==> src/rtl/cpu_pkg.sv <==
// Shared core types and constants: widths, reset PC, the halt encoding and the
// {pc, instr} record carried from fetch to decode.
package cpu_pkg;

    localparam int XLEN    = 32;
    localparam int INSTR_W = 32;

    localparam logic [XLEN-1:0]    RESET_PC   = 32'h0000_0000;
    localparam logic [INSTR_W-1:0] HALT_INSTR = 32'h0000_0000;

    typedef struct packed {
        logic [XLEN-1:0]    pc;
        logic [INSTR_W-1:0] instr;
    } fetch_entry_t;

    typedef enum logic {
        FETCH = 1'b0,
        HALT  = 1'b1
    } fetch_state_t;

endpackage

==> src/rtl/fetch_unit_if.sv <==
// Fetch-stage bus: instruction memory port, redirect input and the decode handshake.
interface fetch_unit_if #(
    parameter int XLEN = 32
) ();

    logic [XLEN-1:0] imem_addr;
    logic [31:0]     imem_rdata;
    logic            redirect_valid;
    logic [XLEN-1:0] redirect_pc;
    logic            out_valid;
    logic            out_ready;
    logic [XLEN-1:0] out_pc;
    logic [31:0]     out_instr;
    logic            halted;

    modport master (
        output imem_addr,
        input  imem_rdata,
        input  redirect_valid,
        input  redirect_pc,
        output out_valid,
        input  out_ready,
        output out_pc,
        output out_instr,
        output halted
    );

    modport slave (
        input  imem_addr,
        output imem_rdata,
        output redirect_valid,
        output redirect_pc,
        input  out_valid,
        output out_ready,
        input  out_pc,
        input  out_instr,
        input  halted
    );

endinterface

==> src/rtl/fetch_queue.sv <==
// In-order FIFO of fetch entries; flush wins over push/pop, head reads as zero when empty.
module fetch_queue
    import cpu_pkg::*;
#(
    parameter int DEPTH = 4
) (
    input  logic                   clk,
    input  logic                   rst,
    input  logic                   push,
    input  logic                   pop,
    input  logic                   flush,
    input  fetch_entry_t           din,
    output logic                   full,
    output logic                   empty,
    output logic [$clog2(DEPTH):0] count,
    output fetch_entry_t           head
);

    localparam int PTR_W = $clog2(DEPTH);
    localparam int CNT_W = PTR_W + 1;

    fetch_entry_t     mem [DEPTH];
    logic [PTR_W-1:0] rd_ptr;
    logic [PTR_W-1:0] wr_ptr;
    logic             do_push;
    logic             do_pop;

    assign empty   = (count == '0);
    assign full    = (count == CNT_W'(DEPTH));
    assign do_pop  = pop & ~empty & ~flush;
    // A push into a full queue is accepted only when the head leaves in the same cycle.
    assign do_push = push & (~full | do_pop) & ~flush;

    always_ff @(posedge clk or posedge rst) begin
        if (rst) begin
            rd_ptr <= '0;
            wr_ptr <= '0;
            count  <= '0;
        end else if (flush) begin
            rd_ptr <= '0;
            wr_ptr <= '0;
            count  <= '0;
        end else begin
            if (do_push) wr_ptr <= wr_ptr + PTR_W'(1);
            if (do_pop)  rd_ptr <= rd_ptr + PTR_W'(1);
            case ({do_push, do_pop})
                2'b10:   count <= count + CNT_W'(1);
                2'b01:   count <= count - CNT_W'(1);
                default: count <= count;
            endcase
        end
    end

    always_ff @(posedge clk) begin
        if (do_push) mem[wr_ptr] <= din;
    end

    assign head = empty ? '0 : mem[rd_ptr];

endmodule

==> src/rtl/fetch_unit.sv <==
// Front-end fetch: PC register, halt detection and redirect handling feeding an
// in-order {pc, instr} queue that decode drains through valid/ready.
module fetch_unit
    import cpu_pkg::*;
#(
    parameter int              XLEN     = cpu_pkg::XLEN,
    parameter logic [XLEN-1:0] RESET_PC = cpu_pkg::RESET_PC,
    parameter int              IQ_DEPTH = 4
) (
    input  logic         clk,
    input  logic         rstn,
    fetch_unit_if.master bus
);

    localparam int CNT_W = $clog2(IQ_DEPTH) + 1;

    fetch_state_t     state;
    fetch_state_t     state_next;
    logic [XLEN-1:0]  pc;
    logic [XLEN-1:0]  pc_next;
    logic             pop;
    logic             can_push;
    logic             is_halt;
    logic             push;
    logic             q_full;
    logic             q_empty;
    logic [CNT_W-1:0] q_count;
    fetch_entry_t     q_din;
    fetch_entry_t     q_head;

    assign pop      = ~q_empty & bus.out_ready;
    assign is_halt  = (bus.imem_rdata == HALT_INSTR);
    assign can_push = (state == FETCH) & ~bus.redirect_valid & (~q_full | pop);

    always_ff @(posedge clk or posedge rstn) begin
        if (rstn) begin
            state <= FETCH;
            pc    <= RESET_PC;
        end else begin
            state <= state_next;
            pc    <= pc_next;
        end
    end

    // Redirect outranks everything, including leaving HALT and any pending push.
    always_comb begin
        state_next = state;
        pc_next    = pc;
        push       = 1'b0;
        if (bus.redirect_valid) begin
            state_next = FETCH;
            pc_next    = {bus.redirect_pc[XLEN-1:2], 2'b00};
        end else if (can_push) begin
            if (is_halt) begin
                state_next = HALT;
            end else begin
                push    = 1'b1;
                pc_next = pc + XLEN'(4);
            end
        end
    end

    always_comb begin
        q_din       = '0;
        q_din.pc    = pc;
        q_din.instr = bus.imem_rdata;
    end

    fetch_queue #(
        .DEPTH (IQ_DEPTH)
    ) u_queue (
        .clk   (clk),
        .rst   (rstn),
        .push  (push),
        .pop   (pop),
        .flush (bus.redirect_valid),
        .din   (q_din),
        .full  (q_full),
        .empty (q_empty),
        .count (q_count),
        .head  (q_head)
    );

    assign bus.imem_addr = pc;
    assign bus.out_valid = ~q_empty;
    assign bus.out_pc    = q_head.pc;
    assign bus.out_instr = q_head.instr;
    assign bus.halted    = (state == HALT);

    a_count_bound: assert property (@(posedge clk) disable iff (rstn)
        q_count <= CNT_W'(IQ_DEPTH));

endmodule

==> src/flat_wrapper.sv <==
// flat-port wrapper written by rule: the top's interface ports become plain ports
module fetch_unit_flat import cpu_pkg::*;
#(
    parameter int              XLEN     = cpu_pkg::XLEN,
    parameter logic [XLEN-1:0] RESET_PC = cpu_pkg::RESET_PC,
    parameter int              IQ_DEPTH = 4
)
  (clk, rstn, bus_imem_addr, bus_imem_rdata, bus_redirect_valid, bus_redirect_pc, bus_out_valid, bus_out_ready, bus_out_pc, bus_out_instr, bus_halted);
  fetch_unit_if #(.XLEN(XLEN)) bus_i ();
  input  logic clk;
  input  logic rstn;
  output wire logic [$bits(bus_i.imem_addr)-1:0] bus_imem_addr;
  input wire logic [$bits(bus_i.imem_rdata)-1:0] bus_imem_rdata;
  input wire logic [$bits(bus_i.redirect_valid)-1:0] bus_redirect_valid;
  input wire logic [$bits(bus_i.redirect_pc)-1:0] bus_redirect_pc;
  output wire logic [$bits(bus_i.out_valid)-1:0] bus_out_valid;
  input wire logic [$bits(bus_i.out_ready)-1:0] bus_out_ready;
  output wire logic [$bits(bus_i.out_pc)-1:0] bus_out_pc;
  output wire logic [$bits(bus_i.out_instr)-1:0] bus_out_instr;
  output wire logic [$bits(bus_i.halted)-1:0] bus_halted;
  assign bus_imem_addr = bus_i.imem_addr;
  assign bus_i.imem_rdata = bus_imem_rdata;
  assign bus_i.redirect_valid = bus_redirect_valid;
  assign bus_i.redirect_pc = bus_redirect_pc;
  assign bus_out_valid = bus_i.out_valid;
  assign bus_i.out_ready = bus_out_ready;
  assign bus_out_pc = bus_i.out_pc;
  assign bus_out_instr = bus_i.out_instr;
  assign bus_halted = bus_i.halted;
  fetch_unit #(.XLEN(XLEN), .RESET_PC(RESET_PC), .IQ_DEPTH(IQ_DEPTH)) u_core (.clk(clk), .rstn(rstn), .bus(bus_i));
endmodule
==> config.mk <==
export PLATFORM = ihp-sg13g2
export DESIGN_NAME = fetch_unit_flat
export DESIGN_NICKNAME = d
export VERILOG_FILES = /design/src/rtl/cpu_pkg.sv /design/src/rtl/fetch_unit_if.sv /design/src/rtl/fetch_queue.sv /design/src/rtl/fetch_unit.sv /design/src/flat_wrapper.sv
export SDC_FILE = /design/constraint.sdc
export NUM_CORES = 1
export LEC_CHECK = 0
export BUFFER_PORTS_ARGS = -buffer_cell sg13g2_buf_1
export CAP_MARGIN = 5
export CORE_UTILIZATION = 25
export CTS_CLUSTER_DIAMETER = 200
export DETAILED_ROUTE_END_ITERATION = 8
export HOLD_SLACK_MARGIN = 0.1
export PLACE_DENSITY = 0.44
export SYNTH_ARGS = -nofsm -noshare
export SYNTH_HDL_FRONTEND = slang
export SYNTH_SLANG_ARGS = --single-unit
==> constraint.sdc <==
create_clock -name clk -period 1.5 [get_ports clk]
set_clock_uncertainty 0.15 [all_clocks]
set_input_delay 0.075 -clock clk [delete_from_list [all_inputs] [get_ports clk]]
set_output_delay 0.075 -clock clk [all_outputs]
set_load 0.005 [all_outputs]
==> results of run 1 <==
==> flip-flops by register name (all words and copies together) (netlist names) <==
name,flops
u_core.bus.halted,1
u_core.u_queue.wr_ptr,2
u_core.u_queue.rd_ptr,2
u_core.u_queue.mem,248
u_core.u_queue.count,3
u_core.bus.imem_addr,30
==> path summary, 6_finish.rpt <==
path | from | end | slack, ps | cells past startpoint
worst max-delay path | u_core.bus.imem_addr[9] | u_core.bus.imem_addr[19] | -50 | 9
worst min-delay path | u_core.u_queue.mem[3][36] | u_core.u_queue.mem[3][36] | 140 | 2
worst max register to register | u_core.bus.imem_addr[9] | u_core.bus.imem_addr[19] | -50 | 9
worst min register to register | u_core.u_queue.mem[3][36] | u_core.u_queue.mem[3][36] | 140 | 2
max in group asynchronous | rstn | u_core.bus.imem_addr[5] | 420 | 4
min in group asynchronous | rstn | u_core.u_queue.wr_ptr[1] | 470 | 3
==> through the flow <==
| step | power [W] | hold WS (ps) | cells | instance area, µm² | util [%] |
|---|---|---|---|---|---|
| floorplan | 0.0163 | 20.6 | 1258 | 26500 | - |
| global placement | 0.0175 | 121 | 1532 | 29100 | 29.9 |
| detailed placement | 0.0175 | 122 | 1532 | 29100 | 29.9 |
| CTS | 0.0249 | 144 | 1673 | 32700 | 33.6 |
| global route | 0.0258 | 159 | 1693 | 33600 | 34.5 |
| finish | 0.0248 | 141 | 1693 | 33600 | 34.5 |
==> Yosys cell counts, types with 3 or more instances <==
master / count / area share, %
nor2_1: 20 / 0.59
nand4_1: 12 / 0.53
nand3b_1: 4 / 0.21
xnor2_1: 10 / 0.59
a22oi_1: 8 / 0.35
buf_1: 50 / 1.5
mux4_1: 62 / 9.6
inv_1: 15 / 0.33
and3_1: 5 / 0.26
dfrbpq_1: 286 / 57
o21ai_1: 40 / 1.5
a21o_1: 3 / 0.15
buf_8: 6 / 0.57
and4_1: 5 / 0.29
a21oi_1: 15 / 0.55
buf_2: 32 / 1.2
nor2b_1: 8 / 0.29
nand3_1: 15 / 0.55
nand2_1: 49 / 1.4
or2_1: 3 / 0.11
mux2_1: 241 / 18
buf_4: 11 / 0.65
nor3_1: 10 / 0.37
and2_1: 63 / 2.3
xor2_1: 4 / 0.24
nand2b_1: 9 / 0.33
nor4_1: 11 / 0.49
==> cells by family (layout without fill, tap and decap cells) <==
kind of cell / Yosys count / in the layout
xor+xnor: 14 / 14
mux: 303 / 303
simple gates: 222 / 222
buf+inv: 114 / 549
flops: 286 / 286
compound gates: 67 / 67
other cells: 2 / 252
==> timing repair <==
item,in CTS,in global routing
setup buffers,23,21
resized for setup,28,73
endpoints found under the setup margin,259,296
hold buffers,68,0
endpoints found under the hold margin,170,0
pin swaps,20,22
==> layer usage <==
metal | vias up | share of wire [%]
Metal1 | 5033 | -
Metal2 | 4175 | 51
Metal3 | 34 | 48
Metal4 | 0 | 0.69
Metal5 | - | 0
==> critical path: cells and delay by family, from the launching register on <==
family	cells	cell delay, ps
buffers and inverters	3	300
flip-flops	1	180
AND/OR/NAND/NOR	5	640
multiplexers	1	160
==> layout make-up <==
| type | count | area share, % |
|---|---|---|
| flip-flops and latches | 286 | 41.8 |
| clock buffers | 49 | 6.62 |
| tie cells | 252 | 5.45 |
| multi-input cells | 606 | 29.2 |
| inverters | 15 | 0.243 |
| clock inverters | 1 | 0.0216 |
| repair buffers | 484 | 16.7 |
==> power by group through the flow <==
stage	Sequential (W)	Clock (W)	Combinational, W
floorplan	0.0138	0	0.00244
global placement	0.0141	0	0.00339
detailed placement	0.0141	0	0.00341
CTS	0.0141	0.00729	0.00360
global route	0.0142	0.00759	0.00402
finish	0.0140	0.00717	0.00364
==> flow_summary.json, run 1 <==
{
  "antenna_found_initial": 0,
  "fin_crit_sh_pct": 103,
  "dr_wl_metal3_um": 27100,
  "synth_compound_area_share_pct": 2.59,
  "rsz0062_at_grt": "true",
  "gp_congestion": 0.506,
  "power.share.clock_pct": 28.8,
  "synth-xor-area-share_pct": 0.823,
  "wl_um": 56000,
  "clock_sinks": 286,
  "violations": "negative setup slack",
  "fin_setup_tns_ps": -254,
  "final_hold_viol_count": 0,
  "io_pins": 166,
  "syn_to_final_growth_pct": 36.0,
  "cpMaxStageDelayCell": "or4_1",
  "synthSimpleGateAreaFrac_pct": 8.26,
  "cts_buffer_depth": 3,
  "drt-vias-per-instance": 5.46,
  "multiInputGateArea_um2": 9790,
  "grt_use_metal2_pct": 13.3,
  "post_synth_num_cell_types": 35,
  "drt_iter0_drc": 289,
  "core-area_um2": 97300,
  "intPower_w": 0.0204,
  "ys_seq_area_share_pct": 56.8,
  "period_minus_slack_ps": 1550,
  "final_cell_mix": "287 x buf_1, 284 x dfrbpq_1, 248 x tiehi, 241 x mux2_1, 68 x dlygate4sd3_1",
  "wl_metal4_um": 388,
  "grt_usage_pct": 5.94,
  "swShare_pct": 18.1,
  "ant_nets": 0,
  "hold_path.class": "flop to flop",
  "setup_viol": 10,
  "rows": 82,
  "drv_fanout": 0,
  "nets": 1758,
  "synth-main-ff-cell": "dfrbpq_1",
  "metal4_usage_pct": 0,
  "grt_overflow_total": 0,
  "port_buffers": 159,
  "synth_seq_cells": 286,
  "die_y_um": 349,
  "synth.avg_cell_area_um2": 24.5,
  "worst_ep_arrival_time_ps": 1550,
  "fin_ws_ps": -47.5,
  "synth_area_um2": 24700,
  "wl_per_cell_um": 33.1,
  "drive_gt1_share_pct": 12.5,
  "grt_max_degree": 9,
  "num_tap_cells": 0,
  "grt.busiest_layer": "Metal2",
  "synth_comb_area_leader": "multiplexers",
  "clk_pin_slew_ps": 30,
  "fmax_mhz": 646,
  "status": "finished, violations left",
  "drc": 0,
  "grt_pass1_vias": 10500,
  "worst-setup-path-type": "flop to flop",
  "cp_common_cell": "buf_1",
  "num_vias": 9242,
  "maxSlewViolCount": 0,
  "initial_core_util_pct": 25.4,
  "crit_path_cell_trace": "nand4_1 -> buf_2 -> buf_1 -> or4_1 -> nor2_2 -> buf_1 -> nand3_1 -> mux2_1 -> nand2_1",
  "cts_tree": "built",
  "p_leak_nw": 4240,
  "endpoint_kind": "flop",
  "p_comb_share_pct": 14.7,
  "cts_root_buf": "buf_16",
  "powerDensity_nw_per_um2": 740,
  "synthCells": 1008,
  "synthMuxAreaShare_pct": 27.3,
  "place_hpwl_um": 42600,
  "seqCellArea_um2": 14000,
  "cp_slowest_stage_delay_ps": 260,
  "synth_warnings": 1,
  "diodes": 0,
  "required_ps": 1500,
  "peakVddDrop_uv": 12800,
  "chipWidth_um": 349,
  "drt-metal2-wl_um": 28500,
  "mostFrequentLayoutCell": "buf_1",
  "place_ws_ps": -385,
  "grt_pass1_wl_um": 81800,
  "worst_pin_slew_ps": 246,
  "die_area_um2": 122000,
  "max_cap_viol_count": 0,
  "pwr-share-seq_pct": 56.5,
  "start_kind": "flop",
  "worstPathMaxFanout": 5,
  "grt_util_metal3_pct": 10.6,
  "fillCellCount": 6095,
  "relSlewSlack_pct": 90.2,
  "clk_latency_ps": 270,
  "h-tree-depth": 3,
  "cts_buffers": 45,
  "p_switching_w": 0.00449,
  "first_pass_iters": 4
}
Power figures use the tool's default switching activity.
==> run 2, diff against run 1 <==
ABC_AREA = 1   (was default)
==> run 2 against run 1 <==
Effect of this change: the flow still finishes with violations (negative setup slack); die area grew 0.83%; clock power rose by 0.6%; total power grew 28%; synthesized cell count up 60%; routed wire length is 10% higher; final cell count increased by 41%; sequential share of layout area is 6.3 points lower.
==> flow_summary.json, run 2 <==
{
  "status": "finished, violations left",
  "violations": "negative setup slack",
  "worst_pin_slew_ps": 243,
  "fillCellCount": 6125,
  "synth_area_um2": 24900,
  "place_hpwl_um": 45600,
  "hold_ws_ps": 73.4,
  "whs_path_depth": 7,
  "synth_top_area_share_pct": 56.3,
  "cts_buffer_depth": 3,
  "fin_crit_sh_pct": 161,
  "placed_cells": 2203,
  "cts_root_buf": "buf_16",
  "drv_fanout": 0,
  "drc": 0,
  "multiInputGateArea_um2": 10200,
  "seqCellArea_um2": 14000,
  "worstPathMaxFanout": 6,
  "mostFrequentLayoutCell": "o21ai_1",
  "r2r_start": "u_core.bus.imem_addr[2]",
  "rsz0062_at_grt": "true",
  "fmax_mhz": 414,
  "initial_core_util_pct": 25.2,
  "post_synth_num_cell_types": 25,
  "synth_warnings": 1,
  "h-tree-depth": 3,
  "endpoint_kind": "flop",
  "yosysMostFrequentCell": "o21ai_1",
  "gp_congestion": 0.518,
  "startpoint": "u_core.bus.imem_addr[2]",
  "worst_ep_arrival_time_ps": 2410,
  "final_hold_viol_count": 0,
  "setup_viol": 283,
  "synthCells": 1609,
  "synth_common_cells": "337 x o21ai_1, 288 x nand2_1, 286 x dfrbpq_1",
  "grt_pass1_vias": 13200,
  "maxSlewViolCount": 0,
  "peakVddDrop_uv": 12200,
  "required_ps": 1500,
  "grt_util_metal3_pct": 11.2,
  "rows": 83,
  "synth-main-ff-cell": "dfrbpq_1",
  "largest_register_ffs": 248,
  "fin_ws_ps": -914,
  "worst-setup-path-type": "flop to flop",
  "cts_tree": "built",
  "die_y_um": 351,
  "io_pins": 166,
  "metal4_usage_pct": 0.0274,
  "timing.rr.end": "u_core.bus.imem_addr[31]",
  "relSlewSlack_pct": 90.3,
  "max_cap_viol_count": 0,
  "antenna_found_initial": 0,
  "wl_um": 61600,
  "synth.avg_cell_area_um2": 15.5,
  "clk_latency_ps": 270,
  "synth_compound_area_share_pct": 18.3,
  "grt_usage_pct": 6.36,
  "start_kind": "flop",
  "wl_per_cell_um": 25.9,
  "fin_cells": 2384,
  "core-area_um2": 98900,
  "num_tap_cells": 0,
  "chipWidth_um": 351,
  "synth-xor-area-share_pct": 0.583,
  "port_buffers": 159,
  "final_cell_mix": "337 x o21ai_1, 279 x dfrbpq_1, 275 x buf_1, 248 x tiehi, 190 x nand2_2",
  "worstRegToRegCells": 18,
  "synth_largest_area_cell": "dfrbpq_1",
  "powerDensity_nw_per_um2": 802,
  "period_minus_slack_ps": 2410,
  "num_vias": 12600,
  "die_area_um2": 123000,
  "syn_to_final_growth_pct": 58.8,
  "diodes": 0,
  "hp-start": "bus_imem_rdata[29]",
  "drt-vias-per-instance": 5.29,
  "synthSimpleGateAreaFrac_pct": 18.0,
  "rrSetupSlack_ps": -910,
  "max_flop_register": "u_core.u_queue.mem",
  "fin_util_pct": 40.0,
  "drive_gt1_share_pct": 24.6,
  "grt_max_degree": 9,
  "synth.area.top_cells": "dfrbpq_1 56%, o21ai_1 12%, nand2_1 8.4%",
  "fin_setup_tns_ps": -64190,
  "hold_path.class": "input port to flop",
  "cts_buffers": 45,
  "synth_seq_cells": 286,
  "synth_comb_area_leader": "compound AO/OA/AOI/OAI gates",
  "grt_use_metal2_pct": 14.5,
  "synthMuxAreaShare_pct": 0,
  "drt_iter0_drc": 381,
  "holdPathEnd": "u_core.bus.halted",
  "grt_pass1_wl_um": 91400,
  "p_total_w": 0.0317,
  "ys_seq_area_share_pct": 56.3,
  "grt.busiest_layer": "Metal2",
  "p_leak_nw": 4040,
  "clock_sinks": 286,
  "nets": 2449,
  "ant_nets": 0,
  "first_pass_iters": 5,
  "clk_pin_slew_ps": 30,
  "grt_overflow_total": 0
}
## run 2: cell types whose count changed in the layout (fill, tap and decap cells not counted), sizes merged, moves of 63 or more
| cell | previous run | this run |
|---|---|---|
| and2 | 63 | 0 |
| inv | 16 | 145 |
| o21ai | 40 | 337 |
| buf | 465 | 582 |
| nand2 | 49 | 289 |
| a21oi | 15 | 133 |
| nand2b | 9 | 125 |
| nand3 | 15 | 90 |
| mux2 | 241 | 0 |
## run 2: cell families (layout without fill, tap and decap cells)
group                     after synthesis  count (layout)
AOI/OAI and AO/OA                     496             496
xor gates and xnor gates               10              10
buffers and inverters                 268             793
DFF                                   286             286
other                                   2             252
and+or+nand+nor                       547             547
## run 2: worst max-delay path, stage by stage (launching register included)
cell      delay, ps
dfrbpq_2        180
nand3_1         150
buf_4           120
nor3_2          110
nand4_1         100
buf_2           100
nor3_2           90
nand4_1         140
buf_4           120
nor3_2           90
nand4_1         160
nor3_2          120
nand4_1         170
nor3_2          120
buf_8           110
nand3_1          90
nand2_1          50
nand3_1          70
nand2_1          40
## run 2: worst max path at each step
stage / end / slack (ps) / cells past startpoint
3_5_place_dp: u_core.bus.imem_addr[31] / -950 / 17
2_1_floorplan: u_core.bus.imem_addr[28] / -910 / 15
4_1_cts: u_core.bus.imem_addr[31] / -900 / 18
5_1_grt: u_core.bus.imem_addr[31] / -1120 / 18
6_report: u_core.bus.imem_addr[31] / -910 / 18
3_3_place_gp: u_core.bus.imem_addr[31] / -1000 / 17
## run 2: per-layer routing
metal	routed length [µm]	vias up
Metal3	28600	93
Metal1	-	6867
Metal5	0	-
Metal2	32100	5657
Metal4	951	0
## run 2: stage by stage
| step | setup WS, ps | area, µm² |
|---|---|---|
| final | -914 | 39500 |
| after global routing | -1120 | 39500 |
| after CTS | -898 | 35400 |
| after detailed placement | -948 | 30600 |
| after global placement | -1000 | 30600 |
| after floorplan | -909 | 26800 |
## run 2: timing repair
item,4_1_cts,5_1_grt
setup endpoints to repair,345,345
setup buffers,53,49
pin swaps,22,48
endpoints found under the hold margin,170,46
hold buffers,66,12
gates resized for setup,172,479
## run 2: final cells by class
cell class | instances | area share, %
sequential | 286 | 35.5
clock inverter | 1 | 0.0184
clock buffer | 49 | 5.62
timing repair buffer | 599 | 26.3
tie | 252 | 4.63
inverter | 144 | 2.08
multi-input combinational | 1053 | 25.9
## run 2: power by group
part / switching (W) / total (W) / internal, W
clock network: 0.00245 / 0.00721 / 0.00475
logic: 0.00423 / 0.00917 / 0.00495
registers: 0.00112 / 0.0153 / 0.0142
total: 0.00779 / 0.0317 / 0.0239
==> run 3, diff against run 2 <==
CORE_ASPECT_RATIO = 1.25   (was default)
==> run 3 against run 2 <==
Effect of this change: the flow still finishes with violations (negative setup slack); hold slack improved by 59 ps; non-clock buffer count up 26; setup slack gained 210 ps.
==> flow_summary.json, run 3 (same netlist as run 2, synthesis figures left out) <==
{
  "status": "finished, violations left",
  "violations": "negative setup slack",
  "cts_root_buf": "buf_16",
  "worst_ep_arrival_time_ps": 2200,
  "rsz0062_at_grt": "true",
  "dr_wl_metal3_um": 29300,
  "antenna_found_initial": 0,
  "intPower_w": 0.0240,
  "grt_usage_pct": 6.49,
  "crit_path_cell_trace": "nand3_1 -> nor3_2 -> nand4_1 -> nor3_2 -> nand4_1 -> nor3_2 -> nand4_1 -> nor3_2 -> nand4_1 -> nor3_2 -> buf_8 -> nand2_2 -> xnor2_1 -> o21ai_1",
  "cts_buffer_depth": 3,
  "grt_overflow_total": 0,
  "largest_register_ffs": 248,
  "fin_ws_ps": -703,
  "io_pins": 166,
  "pwr-share-seq_pct": 47.9,
  "chipWidth_um": 317,
  "cp_common_cell": "nor3_2",
  "endpoint_kind": "flop",
  "drive_gt1_share_pct": 19.5,
  "start_kind": "flop",
  "p_switching_w": 0.00767,
  "clk_latency_ps": 280,
  "max_cap_viol_count": 0,
  "wl_metal4_um": 498,
  "p_comb_share_pct": 29.3,
  "cp.buffers_inverters": 1,
  "hold_path.class": "flop to flop",
  "grt_max_degree": 9,
  "final_hold_viol_count": 0,
  "h-tree-depth": 3,
  "peakVddDrop_uv": 10300,
  "num_vias": 12800,
  "nets": 2475,
  "route.top_layer_used": "Metal4",
  "final_cell_mix": "337 x o21ai_1, 279 x dfrbpq_1, 275 x buf_1, 248 x tiehi, 234 x nand2_1",
  "grt_pass1_wl_um": 93200,
  "cts_buffers": 45,
  "required_ps": 1490,
  "drt-vias-per-instance": 5.29,
  "gp_congestion": 0.563,
  "first_pass_iters": 5,
  "ant_nets": 0,
  "p_leak_nw": 4000,
  "worstPathMaxFanout": 6,
  "rows": 92,
  "fin_setup_tns_ps": -16820,
  "cts_tree": "built",
  "fin_crit_sh_pct": 147,
  "fin_util_pct": 40.2,
  "worst-setup-path-type": "flop to flop",
  "cp_slowest_stage_delay_ps": 180,
  "cpMaxStageDelayCell": "dfrbpq_2",
  "powerDensity_nw_per_um2": 805,
  "fmax_mhz": 454,
  "die_area_um2": 123000,
  "relSlewSlack_pct": 89.3,
  "drc": 0,
  "grt_pass1_vias": 13400,
  "drv_fanout": 0,
  "drt-metal2-wl_um": 32300,
  "initial_core_util_pct": 25.4,
  "drt_iter0_drc": 436,
  "place_hpwl_um": 46500,
  "power.share.clock_pct": 22.7,
  "setup_viol": 220,
  "wl_per_cell_um": 25.8,
  "fillCellCount": 6046,
  "wl_um": 62200,
  "clock_sinks": 286,
  "period_minus_slack_ps": 2200,
  "port_buffers": 159,
  "clk_pin_slew_ps": 30,
  "cp_top_family": "simple AND/OR/NAND/NOR gates",
  "max_flop_register": "u_core.u_queue.mem",
  "worst_pin_slew_ps": 268,
  "diodes": 0,
  "die_y_um": 388,
  "place_ws_ps": -717,
  "placed_cells": 2207,
  "maxSlewViolCount": 0,
  "mostFrequentLayoutCell": "o21ai_1",
  "fin_cells": 2410,
  "syn_to_final_growth_pct": 58.1,
  "swShare_pct": 24.2,
  "core-area_um2": 98000,
  "num_tap_cells": 0
}
-- run 3: cell type report --
cell class | instances | area, µm² | share of cell area (%)
Clock inverter | 1 | 7.26 | 0.0184
Timing Repair Buffer | 625 | 10800 | 27.3
Inverter | 144 | 798 | 2.03
Sequential cell | 286 | 14000 | 35.6
Tie cell | 252 | 1830 | 4.64
Multi-Input combinational cell | 1053 | 9740 | 24.7
Clock buffer | 49 | 2220 | 5.64
-- run 3: timing repair --
item	CTS	global route
gates resized for setup	140	415
pin swaps	16	45
endpoints found under the hold margin	167	32
setup buffers	29	73
cloned	0	0
hold buffers	66	8
setup endpoints to repair	306	346
-- run 3: final timing paths --
check,end,startpoint,slack (ps),cells after the start
worst max register to register,u_core.bus.imem_addr[28],u_core.bus.imem_addr[2],-700,14
worst min-delay path,u_core.u_queue.mem[1][59],u_core.u_queue.mem[1][59],130,2
min in group asynchronous,u_core.bus.imem_addr[20],rstn,370,3
max in group asynchronous,u_core.bus.imem_addr[19],rstn,440,5
worst min register to register,u_core.u_queue.mem[1][59],u_core.u_queue.mem[1][59],130,2
worst max-delay path,u_core.bus.imem_addr[28],u_core.bus.imem_addr[2],-700,14
-- run 3: power groups by stage --
stage	Sequential [W]	Combinational, W	Clock [W]
2_1_floorplan	0.0149	0.00372	0
3_3_place_gp	0.0152	0.00665	0
3_5_place_dp	0.0152	0.00672	0
4_1_cts	0.0151	0.00774	0.00736
5_1_grt	0.0154	0.0103	0.00765
6_report	0.0152	0.00930	0.00721
-- run 3: worst register-to-register path: stages, from the launching register on --
cell      delay (ps)
dfrbpq_2         180
nand3_1          130
nor3_2           120
nand4_1          170
nor3_2           130
nand4_1          160
nor3_2           110
nand4_1          180
nor3_2           120
nand4_1          160
nor3_2           120
buf_8            110
nand2_2           50
xnor2_1          100
o21ai_1           90
-- run 3: stage by stage --
step / hold WS [ps] / cell area (µm²) / total power (W)
2_1_floorplan: 48.4 / 26800 / 0.0187
3_3_place_gp: 123 / 30700 / 0.0218
3_5_place_dp: 128 / 30700 / 0.0219
4_1_cts: 87.5 / 35000 / 0.0302
5_1_grt: 143 / 39400 / 0.0334
6_report: 133 / 39400 / 0.0317
-- run 3: layer usage --
metal   track usage, %  vias up
Metal4          0.0769        0
Metal2            15.1     5742
Metal5               0        -
Metal3            11.2       92
Metal1               -     6916
